This run uses the IHP SG13G2 PDK with a modified .lib file. The gates' delay, capacitance and power values were changed, so the results differ from those of the original IHP SG13G2. The other PDK files (.lef, .gds, wire RC) are unchanged.

===== src/rtl/mem_port_arbiter.sv =====
// Round-robin arbiter sharing one single-port RAM between the fetch (IF) and memory (MEM) stages.
// Each grant runs a multi-cycle transaction: address phase, read wait states, one-cycle completion ack.
module mem_port_arbiter #(
  parameter int ADDR_W   = 16,
  parameter int DATA_W   = 16,
  parameter int WAIT_CYC = 2
) (
  input  logic              clk,
  input  logic              rst_n,
  input  logic              if_req,
  input  logic [ADDR_W-1:0] if_addr,
  output logic              if_ack,
  output logic [DATA_W-1:0] if_rdata,
  input  logic              mem_req,
  input  logic              mem_we,
  input  logic [ADDR_W-1:0] mem_addr,
  input  logic [DATA_W-1:0] mem_wdata,
  output logic              mem_ack,
  output logic [DATA_W-1:0] mem_rdata,
  output logic              ram_en,
  output logic              ram_we,
  output logic [ADDR_W-1:0] ram_addr,
  output logic [DATA_W-1:0] ram_wdata,
  input  logic [DATA_W-1:0] ram_rdata,
  output logic              stall_if,
  output logic              stall_mem,
  output logic              busy
);

  // Handshake: a requester raises req (level) with stable attributes and holds it until its
  // one-cycle ack; attributes are captured at grant, and a grant always runs to its ack.

  typedef enum logic [1:0] {
    S_IDLE   = 2'd0,
    S_ACCESS = 2'd1,
    S_WAIT   = 2'd2,
    S_DONE   = 2'd3
  } state_t;

  localparam logic [3:0] WAIT_INIT = 4'(WAIT_CYC);

  state_t     state, state_nx;
  logic [3:0] count, count_nx;
  logic       owner_mem;
  logic       last_mem;
  logic       we_q;
  logic       grant_vld;
  logic       grant_mem;

  always_comb begin
    grant_vld = if_req | mem_req;
    grant_mem = mem_req;
    if (if_req && mem_req) grant_mem = ~last_mem;
  end

  always_comb begin
    state_nx = state;
    count_nx = count;
    case (state)
      S_IDLE: begin
        if (grant_vld) state_nx = S_ACCESS;
      end
      S_ACCESS: begin
        if (we_q) begin
          state_nx = S_DONE;
        end else begin
          count_nx = WAIT_INIT;
          state_nx = S_WAIT;
        end
      end
      S_WAIT: begin
        count_nx = count - 4'd1;
        if (count == 4'd1) state_nx = S_DONE;
      end
      S_DONE: begin
        state_nx = S_IDLE;
      end
      default: begin
        state_nx = S_IDLE;
      end
    endcase
  end

  always_ff @(posedge clk or negedge rst_n) begin
    if (!rst_n) begin
      state     <= S_IDLE;
      count     <= 4'd0;
      owner_mem <= 1'b0;
      last_mem  <= 1'b0;
      we_q      <= 1'b0;
      ram_addr  <= '0;
      ram_wdata <= '0;
      if_rdata  <= '0;
      mem_rdata <= '0;
    end else begin
      state <= state_nx;
      count <= count_nx;
      if (state == S_IDLE && grant_vld) begin
        owner_mem <= grant_mem;
        last_mem  <= grant_mem;
        we_q      <= grant_mem & mem_we;
        ram_addr  <= grant_mem ? mem_addr : if_addr;
        if (grant_mem) ram_wdata <= mem_wdata;
      end
      // Read data is valid on the last wait-state cycle; steer it to the owning port.
      if (state == S_WAIT && count == 4'd1) begin
        if (owner_mem) mem_rdata <= ram_rdata;
        else           if_rdata  <= ram_rdata;
      end
    end
  end

  assign ram_en    = (state == S_ACCESS);
  assign ram_we    = ram_en & we_q;
  assign if_ack    = (state == S_DONE) & ~owner_mem;
  assign mem_ack   = (state == S_DONE) & owner_mem;
  assign busy      = (state != S_IDLE);
  assign stall_if  = if_req & ~if_ack;
  assign stall_mem = mem_req & ~mem_ack;

endmodule

===== config.mk =====
export PLATFORM = ihp-sg13g2
export DESIGN_NAME = mem_port_arbiter
export DESIGN_NICKNAME = d
export VERILOG_FILES = /design/src/rtl/mem_port_arbiter.sv
export SDC_FILE = /design/constraint.sdc
export NUM_CORES = 1
export LEC_CHECK = 0
export BUFFER_PORTS_ARGS = -buffer_cell sg13g2_buf_2
export CORE_MARGIN = 25
export CORE_UTILIZATION = 55
export CTS_BUF_LIST = sg13g2_buf_8
export DETAILED_ROUTE_END_ITERATION = 6
export GPL_ROUTABILITY_DRIVEN = 0
export LIB_FILES = /design/modified/sg13g2_stdcell_typ_1p20V_25C.lib
export PLACE_DENSITY = 0.89
export SYNTH_ARGS = -nofsm -noshare
export SYNTH_HDL_FRONTEND = slang
export SYNTH_SLANG_ARGS = --single-unit
export TNS_END_PERCENT = 100

===== constraint.sdc =====
create_clock -name clk -period 2.05 [get_ports clk]
set_input_delay 0.1025 -clock clk [delete_from_list [all_inputs] [get_ports clk]]
set_output_delay 0.1025 -clock clk [all_outputs]
set_load 0.02 [all_outputs]

===== ihp-sg13g2_excerpts/config.mk =====
# Excerpt of ihp-sg13g2/config.mk
# The design's config.mk overrides what is set with ?=.
export DONT_USE_CELLS += \
sg13g2_lgcp_1 \
sg13g2_sighold \
sg13g2_slgcp_1 \
sg13g2_dfrbp_2
export MIN_ROUTING_LAYER    ?= Metal2
export MAX_ROUTING_LAYER    ?= Metal5

===== ihp-sg13g2_excerpts/tech.lef =====
# Excerpt of ihp-sg13g2/lef/sg13g2_tech.lef
LAYER Metal1
  TYPE ROUTING ;
  DIRECTION HORIZONTAL ;
  PITCH 0.42 ;
  WIDTH 0.16 ;
END Metal1
LAYER Metal2
  TYPE ROUTING ;
  DIRECTION VERTICAL ;
  PITCH 0.48 ;
  WIDTH 0.20 ;
END Metal2
LAYER Metal3
  TYPE ROUTING ;
  DIRECTION HORIZONTAL ;
  PITCH 0.42 ;
  WIDTH 0.20 ;
END Metal3
LAYER Metal4
  TYPE ROUTING ;
  DIRECTION VERTICAL ;
  PITCH 0.48 ;
  WIDTH 0.20 ;
END Metal4
LAYER Metal5
  TYPE ROUTING ;
  DIRECTION HORIZONTAL ;
  PITCH 0.42 ;
  WIDTH 0.20 ;
END Metal5
# Excerpt of ihp-sg13g2/lef/sg13g2_stdcell.lef
SITE CoreSite
  CLASS CORE ;
  SIZE 0.48 BY 3.78 ;
END CoreSite

===== ihp-sg13g2_excerpts/setRC.tcl =====
# Excerpt of ihp-sg13g2/setRC.tcl
# Resistance in kohm and capacitance in pF, per um of wire. Final timing uses extracted values instead.
set_layer_rc -layer Metal2 -resistance 2.53519E-03 -capacitance 1.69121E-04
set_layer_rc -layer Metal3 -resistance 1.54329E-03 -capacitance 1.82832E-04
set_layer_rc -layer Metal4 -resistance 6.31424E-04 -capacitance 1.66454E-04
set_layer_rc -layer Metal5 -resistance 6.84051E-04 -capacitance 8.57431E-05
set_wire_rc -signal -resistance 2.07259E-03 -capacitance 1.73072E-04
set_wire_rc -clock -resistance 2.48603E-03 -capacitance 1.44812E-04

===== ihp-sg13g2_excerpts/modified/cells.lib =====
/* modified .lib (not the original values) */
/* Excerpt of the modified library that the flow read. Cells: for some kinds of gate, the type with
   the most instances after synthesis of run 1. It also covers part of the worst setup path after
   layout of run 1. Delay tables are given for some arcs of that path, cut to the rows and columns
   near its slews and loads. Of an arc's conditions, only those that set its delay on the path are
   kept. The other tables are samples, cut to their first index points. Everything else is left out.
   */
/* /design/modified/sg13g2_stdcell_typ_1p20V_25C.lib (modified) */
library (sg13g2_stdcell_typ_1p20V_25C) {
  delay_model : table_lookup;
  capacitive_load_unit (1,pf);
  leakage_power_unit : "1pW";
  time_unit : "1ns";
  voltage_unit : "1V";
  nom_voltage : 1.2;
  power_lut_template (POWER_7x7ds1) {
    variable_1 : input_transition_time;
    variable_2 : total_output_net_capacitance;
  }
  lu_table_template (TIMING_DELAY_7x7ds1) {
    variable_1 : input_net_transition;
    variable_2 : total_output_net_capacitance;
  }
  power_lut_template (passive_POWER_7x1ds1) {
    variable_1 : input_transition_time;
  }
  cell (sg13g2_a21oi_1) {
    area : 9.072;
    cell_leakage_power : 109.898;
    pin (Y) {
      direction : "output";
      function : "!((A1*A2)+B1)";
      max_capacitance : 0.3;
      timing () {
        related_pin : "A1";
        timing_sense : negative_unate;
        timing_type : combinational;
        cell_rise (TIMING_DELAY_7x7ds1) {
          index_1 ("0.0186, 0.0966, 0.174");
          index_2 ("0.001, 0.0234");
          values ( \
            "0.0473793, 0.18049", \
            "0.0733743, 0.213274", \
            "0.087604, 0.240837" \
          );
        }
      }
      internal_power () {
        related_pin : "B1";
        rise_power (POWER_7x7ds1) {
          index_1 ("0.0186, 0.0966, 0.174");
          index_2 ("0.001, 0.0234");
          values ( \
            "0.00235911, 0.00282981", \
            "0.00229658, 0.00256801", \
            "0.00245858, 0.00248748" \
          );
        }
      }
    }
    pin (A1) {
      direction : "input";
      capacitance : 0.0029235;
    }
    pin (A2) {
      direction : "input";
      capacitance : 0.00295801;
    }
    pin (B1) {
      direction : "input";
      capacitance : 0.00279194;
    }
  }
  cell (sg13g2_and2_1) {
    area : 9.072;
    cell_leakage_power : 86.6943;
    pin (X) {
      direction : "output";
      function : "(A*B)";
      max_capacitance : 0.3;
      timing () {
        related_pin : "A";
        timing_sense : positive_unate;
        timing_type : combinational;
        cell_rise (TIMING_DELAY_7x7ds1) {
          index_1 ("0.0186, 0.0966");
          index_2 ("0.001, 0.0234, 0.039");
          values ( \
            "0.0702754, 0.143187, 0.189512", \
            "0.104396, 0.17834, 0.224584" \
          );
        }
      }
    }
    pin (A) {
      direction : "input";
      capacitance : 0.00205947;
    }
    pin (B) {
      direction : "input";
      capacitance : 0.00205426;
    }
  }
  cell (sg13g2_buf_1) {
    area : 7.2576;
    cell_leakage_power : 95.9758;
    pin (X) {
      direction : "output";
      function : "A";
      max_capacitance : 0.3;
    }
    pin (A) {
      direction : "input";
      capacitance : 0.00239919;
    }
  }
  cell (sg13g2_buf_4) {
    area : 14.5152;
    pin (X) {
      direction : "output";
      function : "A";
      max_capacitance : 1.2;
      timing () {
        related_pin : "A";
        timing_sense : positive_unate;
        timing_type : combinational;
        cell_rise (TIMING_DELAY_7x7ds1) {
          index_1 ("0.174, 0.3294, 0.6408");
          index_2 ("0.001, 0.0936, 0.156");
          values ( \
            "0.159117, 0.247894, 0.296753", \
            "0.208338, 0.303125, 0.350747", \
            "0.280446, 0.384851, 0.433637" \
          );
        }
      }
    }
    pin (A) {
      direction : "input";
      capacitance : 0.00392428;
    }
  }
  cell (sg13g2_dfrbpq_1) {
    area : 48.9888;
    cell_leakage_power : 393.097;
    pin (Q) {
      direction : "output";
      function : "IQ";
      max_capacitance : 0.3;
      timing () {
        related_pin : "CLK";
        timing_sense : non_unate;
        timing_type : rising_edge;
        cell_rise (TIMING_DELAY_7x7ds1) {
          index_1 ("0.0186, 0.0966, 0.174");
          index_2 ("0.0234, 0.039");
          values ( \
            "0.279161, 0.333739", \
            "0.327225, 0.381949", \
            "0.359415, 0.414125" \
          );
        }
      }
    }
    pin (CLK) {
      direction : "input";
      capacitance : 0.00288047;
      internal_power () {
        rise_power (passive_POWER_7x1ds1) {
          index_1 ("0.0186, 0.0966");
          values ( \
            "0.00751182, 0.00724914" \
          );
        }
      }
    }
    pin (D) {
      direction : "input";
      capacitance : 0.0014764;
    }
    pin (RESET_B) {
      direction : "input";
      capacitance : 0.00529013;
    }
    ff (IQ,IQN) {
      clear : "RESET_B'";
      clocked_on : "CLK";
      next_state : "D";
    }
  }
  cell (sg13g2_inv_1) {
    area : 5.4432;
    cell_leakage_power : 56.0728;
    pin (Y) {
      direction : "output";
      function : "!(A)";
      max_capacitance : 0.3;
      timing () {
        related_pin : "A";
        timing_sense : negative_unate;
        timing_type : combinational;
        cell_rise (TIMING_DELAY_7x7ds1) {
          index_1 ("0.0186, 0.0966, 0.174");
          index_2 ("0.001, 0.0234");
          values ( \
            "0.0207703, 0.0857459", \
            "0.0402317, 0.128653", \
            "0.0499539, 0.16264" \
          );
        }
      }
    }
    pin (A) {
      direction : "input";
      capacitance : 0.0025807;
    }
  }
  cell (sg13g2_mux2_1) {
    area : 18.144;
    cell_leakage_power : 165.047;
    pin (X) {
      direction : "output";
      function : "(!S*A0)+(S*A1)";
      max_capacitance : 0.3;
      timing () {
        related_pin : "S";
        timing_sense : negative_unate;
        timing_type : combinational;
        when : "(A0 * !A1)";
        cell_fall (TIMING_DELAY_7x7ds1) {
          index_1 ("0.0186, 0.0966, 0.174");
          index_2 ("0.001, 0.0234, 0.039");
          values ( \
            "0.163556, 0.241527, 0.284157", \
            "0.202951, 0.280836, 0.32361", \
            "0.228054, 0.305801, 0.34875" \
          );
        }
      }
      internal_power () {
        related_pin : "S";
        rise_power (POWER_7x7ds1) {
          index_1 ("0.0186, 0.0966");
          index_2 ("0.001, 0.0234");
          values ( \
            "0.00571837, 0.00595814", \
            "0.00566082, 0.00588844" \
          );
        }
      }
    }
    pin (A0) {
      direction : "input";
      capacitance : 0.00241908;
    }
    pin (A1) {
      direction : "input";
      capacitance : 0.00250961;
    }
    pin (S) {
      direction : "input";
      capacitance : 0.00439377;
    }
  }
  cell (sg13g2_nand2b_1) {
    area : 9.072;
    cell_leakage_power : 84.8879;
    pin (Y) {
      direction : "output";
      function : "!(!A_N*B)";
      max_capacitance : 0.3;
      timing () {
        related_pin : "B";
        timing_sense : negative_unate;
        timing_type : combinational;
        cell_fall (TIMING_DELAY_7x7ds1) {
          index_1 ("0.0186, 0.0966, 0.174");
          index_2 ("0.001, 0.0234");
          values ( \
            "0.0393696, 0.137806", \
            "0.0636159, 0.174685", \
            "0.0784429, 0.206784" \
          );
        }
      }
    }
    pin (A_N) {
      direction : "input";
      capacitance : 0.00201796;
    }
    pin (B) {
      direction : "input";
      capacitance : 0.00272283;
    }
  }
  cell (sg13g2_nor2_1) {
    area : 7.2576;
    cell_leakage_power : 68.8265;
    pin (Y) {
      direction : "output";
      function : "!(A+B)";
      max_capacitance : 0.3;
    }
    pin (A) {
      direction : "input";
      capacitance : 0.00243254;
    }
    pin (B) {
      direction : "input";
      capacitance : 0.00233525;
    }
  }
  cell (sg13g2_nor4_2) {
    area : 21.7728;
    pin (Y) {
      direction : "output";
      function : "!(A+B+C+D)";
      max_capacitance : 0.6;
      timing () {
        related_pin : "D";
        timing_sense : negative_unate;
        timing_type : combinational;
        cell_rise (TIMING_DELAY_7x7ds1) {
          index_1 ("0.0966, 0.174");
          index_2 ("0.001, 0.0468, 0.078");
          values ( \
            "0.11596, 0.489812, 0.738281", \
            "0.139909, 0.5264, 0.774629" \
          );
        }
      }
    }
    pin (A) {
      direction : "input";
      capacitance : 0.0046071;
    }
    pin (B) {
      direction : "input";
      capacitance : 0.00457373;
    }
    pin (C) {
      direction : "input";
      capacitance : 0.00453765;
    }
    pin (D) {
      direction : "input";
      capacitance : 0.00442718;
    }
  }
  cell (sg13g2_o21ai_1) {
    area : 9.072;
    cell_leakage_power : 79.7832;
    pin (Y) {
      direction : "output";
      function : "!((A1+A2)*B1)";
      max_capacitance : 0.3;
      timing () {
        related_pin : "A1";
        timing_sense : negative_unate;
        timing_type : combinational;
        cell_rise (TIMING_DELAY_7x7ds1) {
          index_1 ("0.0186, 0.0966");
          index_2 ("0.001, 0.0234, 0.039");
          values ( \
            "0.0775361, 0.259407, 0.383941", \
            "0.110604, 0.296997, 0.42186" \
          );
        }
      }
    }
    pin (A1) {
      direction : "input";
      capacitance : 0.00354013;
    }
    pin (A2) {
      direction : "input";
      capacitance : 0.00350763;
    }
    pin (B1) {
      direction : "input";
      capacitance : 0.00337011;
    }
  }
  cell (sg13g2_or2_1) {
    area : 9.072;
    cell_leakage_power : 49.4048;
    pin (X) {
      direction : "output";
      function : "(A+B)";
      max_capacitance : 0.3;
      timing () {
        related_pin : "A";
        timing_sense : positive_unate;
        timing_type : combinational;
        cell_rise (TIMING_DELAY_7x7ds1) {
          index_1 ("0.0186, 0.0966");
          index_2 ("0.001, 0.0234");
          values ( \
            "0.0738404, 0.160267", \
            "0.122525, 0.209637" \
          );
        }
      }
    }
    pin (A) {
      direction : "input";
      capacitance : 0.0021725;
    }
    pin (B) {
      direction : "input";
      capacitance : 0.00202147;
    }
  }
}

The following results are with the modified .lib, not the original.
; ---- Use of the excerpt's cells after synthesis of run 1
[synth_cell_usage]
columns = lib_cell, count, total_area_um2
row1 = dfrbpq_1, 72, 3527.2
row2 = mux2_1, 48, 870.9
row3 = a21oi_1, 34, 308.4
row4 = o21ai_1, 23, 208.7
row5 = and2_1, 20, 181.4
row6 = buf_1, 13, 94.3
row7 = nor2_1, 8, 58.1
row8 = inv_1, 5, 27.2
row9 = nand2b_1, 4, 36.3
row10 = nor4_2, 2, 43.5
row11 = or2_1, 2, 18.1
row12 = buf_4, 1, 14.5
row13 = other types (11), 39, 555.1
row14 = total, 271, 5943.9

; ---- Cell delays on the worst setup path of the routed design of run 1
; Loads are pin plus wire capacitance. Wire resistance can move a delay away from a plain table lookup.
[layout_path_start]
path_kind = reg2reg
launch_clock_arrival_ns = 0.2552
[layout_arcs]
columns = lib_cell, arc, edge_in_out, wire_delay_in_ns, in_slew_ns, fanout, load_pF, arc_delay_ns
row1 = dfrbpq_1, CLK -> Q, rise -> rise, 0.0000, 0.0329, 7, 0.0281, 0.3041
row2 = nand2b_1, B -> Y, rise -> fall, 0.0003, 0.1507, 4, 0.0217, 0.1875
row3 = nor4_2, D -> Y, fall -> rise, 0.0003, 0.1561, 7, 0.0457, 0.5084
row4 = buf_4, A -> X, rise -> rise, 0.0001, 0.5750, 8, 0.0549, 0.3243
row5 = mux2_1, S -> X, rise -> fall, 0.0005, 0.0968, 1, 0.0066, 0.2223
[layout_capture]
t_arrival_ns = 1.8031
t_required_ns = 2.1541
path_slack_ns = 0.3510

The following results are with the modified .lib, not the original.
==> results.cfg, run 1 <==
[clock_network]
post-cts-setup-buffer-count = 0
cts_resized = 0
clk_root_buffer_cell = buf_8
path_clk_slew_ps = 30
clock_latency_ps = 260
cts_buffers = 17
cts_hold_buf = 0
clk_path_buf_depth = 2
cts_tree = done
htree_levels = 4
cts_num_sinks = 72

[layout]
final_area_um2 = 7670
drive_gt1_share_pct = 35.5
n_antenna_cell = 0
final_util_pct = 72.8
nFillCells = 437
finalNetCount = 516
final_cells = 453
syn_to_final_growth_pct = 29.0

[floorplan]
dieArea_um2 = 23700
rows = 27
ioPinCount = 140
core_um2 = 10500
die_h_um = 154
tap_cells = 0
die_w_um = 154
start_util_pct = 56.4

[hold_path]
hp-class = input pin to flop

[logic_synthesis]
syn_area_um2 = 5940
yosysSeqAreaShare_pct = 59.3
yosysMostFrequentCell = dfrbpq_1
yosys-top-cells-count = dfrbpq_1, mux2_1, a21oi_1
synth.area.top_cells = dfrbpq_1, mux2_1, a21oi_1, a221oi_1, o21ai_1
netlist_instances = 271
yosys_warnings = 1
synthFlopType = dfrbpq_1
syn-num-nets = 340
yosysUniqueCellTypes = 23
ys_seq_elements = 72
syn_avg_cell_area_um2 = 21.9
synth_top_area_share_pct = 59.3
yosys.area.top_type = dfrbpq_1

[run_status]
outcome = finished with violations
violations = fanout limit

[sta]
max_slew_margin_pct = 77.1
setup_viol = 0
hold_viol = 0
rsz0062_at_grt = false
fmaxAchievable_mhz = 589
period_needed_ps = 1700
tightest_slew_ps = 575
finalCritPeriodShare_pct = 82.9
hold_slack_ps = 42.6
setup_tns_ps = 0
finClkSkew_ps = 9.55
final-max-slew-violation-count = 0
drv_fanout = 1
fin_ws_ps = 351

[detailed_routing]
drtIter0Drc = 154
drc = 0
ant_nets = 0
drtPass1Iterations = 4
via_per_inst = 5.84
avgRoutedWirePerCell_um = 31.2
via_count = 2647
routed_wl_um = 14100

[setup_path]
end_kind = flop
arrival_ps = 1800
crit_type = flop to flop
worst-path-max-fanout = 8
critPathRequiredTime_ps = 2150
startpoint_type = flop

[power_and_ir_drop]
clkPwrFrac_pct = 17.5
power.share.switching_pct = 36.0
seqPwrFrac_pct = 48.6
p_total_mw = 4.37
powerDensity_nw_per_um2 = 570
vdd_ir_drop_max_uv = 4080
p_comb_share_pct = 33.9
power.switching_mw = 1.57
p_leak_nw = 211
p_int_mw = 2.80

[global_route]
grt_pass1_wl_um = 20700
grt_start_max_net_pins = 17
grtUsageTotal_pct = 8.11
antenna_found_initial = 0
grt-ovfl-total = 0
grt_pass1_vias = 2797

[placement]
port_buffers = 139
dpl-instance-area_um2 = 7220
pre_cts_slack_ps = 372
dpl.hpwl_um = 11700
post-place-cells = 428

[flow_run]
cap_violations = 0
[power groups by stage]
stage | sequential (mW) | combinational (mW) | clock, mW
CTS | 2.13 | 1.51 | 0.780
finish | 2.13 | 1.48 | 0.765
floorplan | 2.39 | 0.585 | 0
detailed placement | 2.14 | 1.50 | 0
global route | 2.19 | 1.64 | 0.839
global placement | 2.11 | 1.45 | 0
[worst max-delay path: stages (launching register included)]
cell and delay [ps]:
dfrbpq_1 300, nand2b_1 190, nor4_2 510, buf_4 320, mux2_1 220
[cells by family after synthesis]
family / share of synthesized area (%)
AO/OA/AOI/OAI: 13.7
buffers and inverters: 5.07
multiplexers: 14.7
flip-flops: 59.3
AND/OR/NAND/NOR: 7.27
[registers in the layout, indices dropped and copies added (netlist names)]
register   count
we_q           1
last_mem       1
if_rdata      16
ram_addr      16
count          4
state          2
ram_wdata     16
mem_rdata     16
[final timing paths]
path	startpoint	end	slack (ps)	depth (start not counted)
worst max-delay path	state[1]$_DFFE_PN0P_	if_rdata[14]$_DFFE_PN0P_	350	4
worst min-delay path	if_addr[1]	ram_addr[1]$_DFFE_PN0P_	40	3
worst max register to register	state[1]$_DFFE_PN0P_	if_rdata[14]$_DFFE_PN0P_	350	4
worst min register to register	ram_addr[15]$_DFFE_PN0P_	ram_addr[15]$_DFFE_PN0P_	350	2
max in group asynchronous	rst_n	mem_rdata[7]$_DFFE_PN0P_	1320	4
min in group asynchronous	rst_n	ram_wdata[10]$_DFFE_PN0P_	80	1
[cell usage in the layout, fill, tap and decap left out]
cell type / instances
buf_2: 141
nand2b_1: 4
or2_1: 2
a221oi_1: 18
nand3_1: 1
mux2_1: 48
nand4_1: 1
a21o_1: 1
nor2b_1: 4
inv_1: 13
buf_4: 1
dfrbpq_1: 72
and2_1: 20
nor2_1: 8
nor3_1: 1
a21oi_1: 34
buf_8: 17
nor4_2: 2
nand2_1: 4
buf_1: 36
o21ai_1: 23
a22oi_1: 2
[area by class of cell]
cell class / instances / area, µm² / share of cell area, %
clock buffer: 17 / 401 / 5.23
clock inverter: 8 / 43.5 / 0.568
inverter: 5 / 27.2 / 0.355
multi-input combinational: 173 / 2120 / 27.6
sequential: 72 / 3530 / 46.0
timing repair buffer: 178 / 1550 / 20.3
[metal layers]
metal | GRT usage (%) | up-vias | wire, µm
Metal2 | 19.9 | 1208 | 7300
Metal5 | 0 | - | 0
Metal3 | 13.3 | 33 | 6690
Metal4 | 0 | 0 | 140
Metal1 | - | 1406 | -
Note: power is estimated with default switching activity, not from simulation.
==> inputs of run 2 (changes only) <==
Settings changed: ABC_AREA from default to 1, CORE_UTILIZATION 55 to 51, PLACE_DENSITY 0.89 to 0.83.
Clock period 2.05 ns to 1.7 ns, I/O delays scaled along.
The following results are with the modified .lib, not the original.
==> run 2 against run 1 <==
Clock skew is 4.2 ps lower. Utilization decreased by 3.7 points. Die area up 6.9%. Critical path depth up 3. Design area is 3.4% higher. Total power grew 24%. Final cell count increased by 25%. Critical endpoint is now if_rdata[7]$_DFFE_PN0P_. Worst hold slack got worse by 26 ps. The run still ends with fanout limit unresolved. Synthesized area increased by 2.3%. Sequential share of layout area shrank 1.5 points. Critical path type unchanged.
==> results.cfg, run 2 <==
[run_status]
outcome = finished with violations
violations = fanout limit

[global_route]
antenna_found_initial = 0
grt_pass1_vias = 3123
grt_pass1_wl_um = 22700
grtUsageTotal_pct = 7.99
grt-ovfl-total = 0
grt_start_max_net_pins = 17

[logic_synthesis]
yosys_warnings = 1
yosysMostFrequentCell = nand2_1
yosys-top-cells-count = nand2_1, dfrbpq_1, nand4_1
yosys.area.top_type = dfrbpq_1
synth_top_area_share_pct = 58.0
netlist_instances = 379
yosysSeqAreaShare_pct = 58.0
synth_comb_area_leader = simple AND/OR/NAND/NOR gates
synth_compound_area_share_pct = 4.03
syn_area_um2 = 6080
syn-num-nets = 448
syn_avg_cell_area_um2 = 16.0
yosysUniqueCellTypes = 18
synth-simple-area-share_pct = 31.8
synthFlopType = dfrbpq_1
synth.area.mux_share_pct = 0
synth.area.top_cells = dfrbpq_1, nand2_1, nand4_1, nand3b_1, nand3_1
synthXorXnorAreaFrac_pct = 0
ys_seq_elements = 72

[setup_path]
cp_slowest_stage_delay_ps = 240
end_kind = flop
crit_type = flop to flop
startpoint_type = flop
critPathRequiredTime_ps = 1810
critical_path.cell_chain = inv_1, nand2_1, inv_2, buf_1, buf_1, nand4_1, nand2_1
worst-path-max-fanout = 8
rrSetupSlack_ps = 370
arrival_ps = 1440
slowest_stage = dfrbpq_1

[layout]
final_common_cell = buf_2
syn_to_final_growth_pct = 30.5
nFillCells = 574
mostFrequentLayoutCells = buf_2, nand2_1, dfrbpq_1
final_cells = 567
finalNetCount = 630
final_area_um2 = 7930
final_util_pct = 69.1
drive_gt1_share_pct = 28.9
n_antenna_cell = 0

[placement]
post-place-cells = 542
dpl.hpwl_um = 12500
dpl-instance-area_um2 = 7490
port_buffers = 139

[power_and_ir_drop]
powerDensity_nw_per_um2 = 686
vdd_ir_drop_max_uv = 12700
p_int_mw = 3.29
power.switching_mw = 2.15
p_leak_nw = 237
p_comb_share_pct = 35.9
power.share.switching_pct = 39.5
clkPwrFrac_pct = 17.2
seqPwrFrac_pct = 47.0

[floorplan]
core_um2 = 11500
ioPinCount = 140
tap_cells = 0
rows = 28
die_h_um = 159
die_w_um = 159
dieArea_um2 = 25300
start_util_pct = 52.9

[sta]
setup_viol = 0
finClkSkew_ps = 5.37
period_needed_ps = 1330
rsz0062_at_grt = false
final-max-slew-violation-count = 0
hold_viol = 0
tightest_slew_ps = 263
max_slew_margin_pct = 89.5
setup_tns_ps = 0
fmaxAchievable_mhz = 749
finalCritPeriodShare_pct = 78.5
drv_fanout = 1

[detailed_routing]
drtPass1Iterations = 4
route.metal4.wl_um = 231
drtIter0Drc = 195
routed_wl_um = 15000
dr_wl_metal3_um = 6900
topRoutingLayerUsed = Metal4
ant_nets = 0
via_count = 3093
drt-metal2-wl_um = 7850
avgRoutedWirePerCell_um = 26.4
drc = 0
via_per_inst = 5.46

[clock_network]
cts_buffers = 17
cts_hold_buf = 0
clock_latency_ps = 260
path_clk_slew_ps = 30
post-cts-setup-buffer-count = 0
cts_resized = 0
clk_path_buf_depth = 2
clk_root_buffer_cell = buf_8
cts_num_sinks = 72
htree_levels = 4
cts_tree = done

[hold_path]
hp-class = input pin to flop

[flow_run]
cap_violations = 0
==> run 2: cell count changes in the layout (fill, tap and decap cells not counted), moves of 20 or more <==
cell	change
nand2_1	+128
mux2_1	-48
a21oi_1	-32
nand4_1	+31
inv_1	+25
nand3_1	+21
and2_1	-20
==> run 2: cell families after synthesis <==
| family | after synthesis |
|---|---|
| flip-flops | 72 |
| AO/OA/AOI/OAI | 26 |
| buffers and inverters | 54 |
| AND/OR/NAND/NOR | 227 |
==> run 2: per-stage QoR <==
stage	total power, mW	worst slack (ps)	hold slack (ps)
CTS	5.50	382	2.26
global placement	4.44	460	277
floorplan	3.65	607	204
finish	5.44	366	16.5
detailed placement	4.54	403	284
global route	5.84	222	8.01
==> run 2: power by group through the flow <==
stage	sequential (mW)	combinational (mW)	clock, mW
after global placement	2.55	1.89	0
after CTS	2.57	1.98	0.958
after detailed placement	2.57	1.97	0
final	2.55	1.95	0.935
after floorplan	2.92	0.731	0
after global routing	2.63	2.19	1.01
==> run 2: layout make-up <==
cell class,instances,area [µm²],area share [%]
clock inverters,8,43.5,0.549
flip-flops and latches,72,3530,44.5
multi-input cells,253,2180,27.5
repair buffers,185,1600,20.2
inverters,32,178,2.24
clock buffers,17,401,5.06
==> run 2: critical path, delay by kind of cell (launching register included) <==
kind                   cells  cell delay [ps]
DFF                        1              240
buffers and inverters      4              590
and+or+nand+nor            3              350
==> run 2: routing by layer <==
layer,GRT usage (%),vias to the layer above
Metal4,0,0
Metal1,-,1669
Metal5,0,-
Metal2,19.7,1365
Metal3,13.0,59
==> run 2: final timing paths <==
| check | to | cells past startpoint | startpoint |
|---|---|---|---|
| worst min-delay path | ram_wdata[8]$_DFFE_PN0P_ | 3 | mem_wdata[8] |
| worst max register to register | if_rdata[7]$_DFFE_PN0P_ | 7 | state[0]$_DFFE_PN0P_ |
| worst max-delay path | if_rdata[7]$_DFFE_PN0P_ | 7 | state[0]$_DFFE_PN0P_ |
| min in group asynchronous | mem_rdata[11]$_DFFE_PN0P_ | 1 | rst_n |
| max in group asynchronous | if_rdata[3]$_DFFE_PN0P_ | 3 | rst_n |
| worst min register to register | if_rdata[14]$_DFFE_PN0P_ | 2 | if_rdata[14]$_DFFE_PN0P_ |
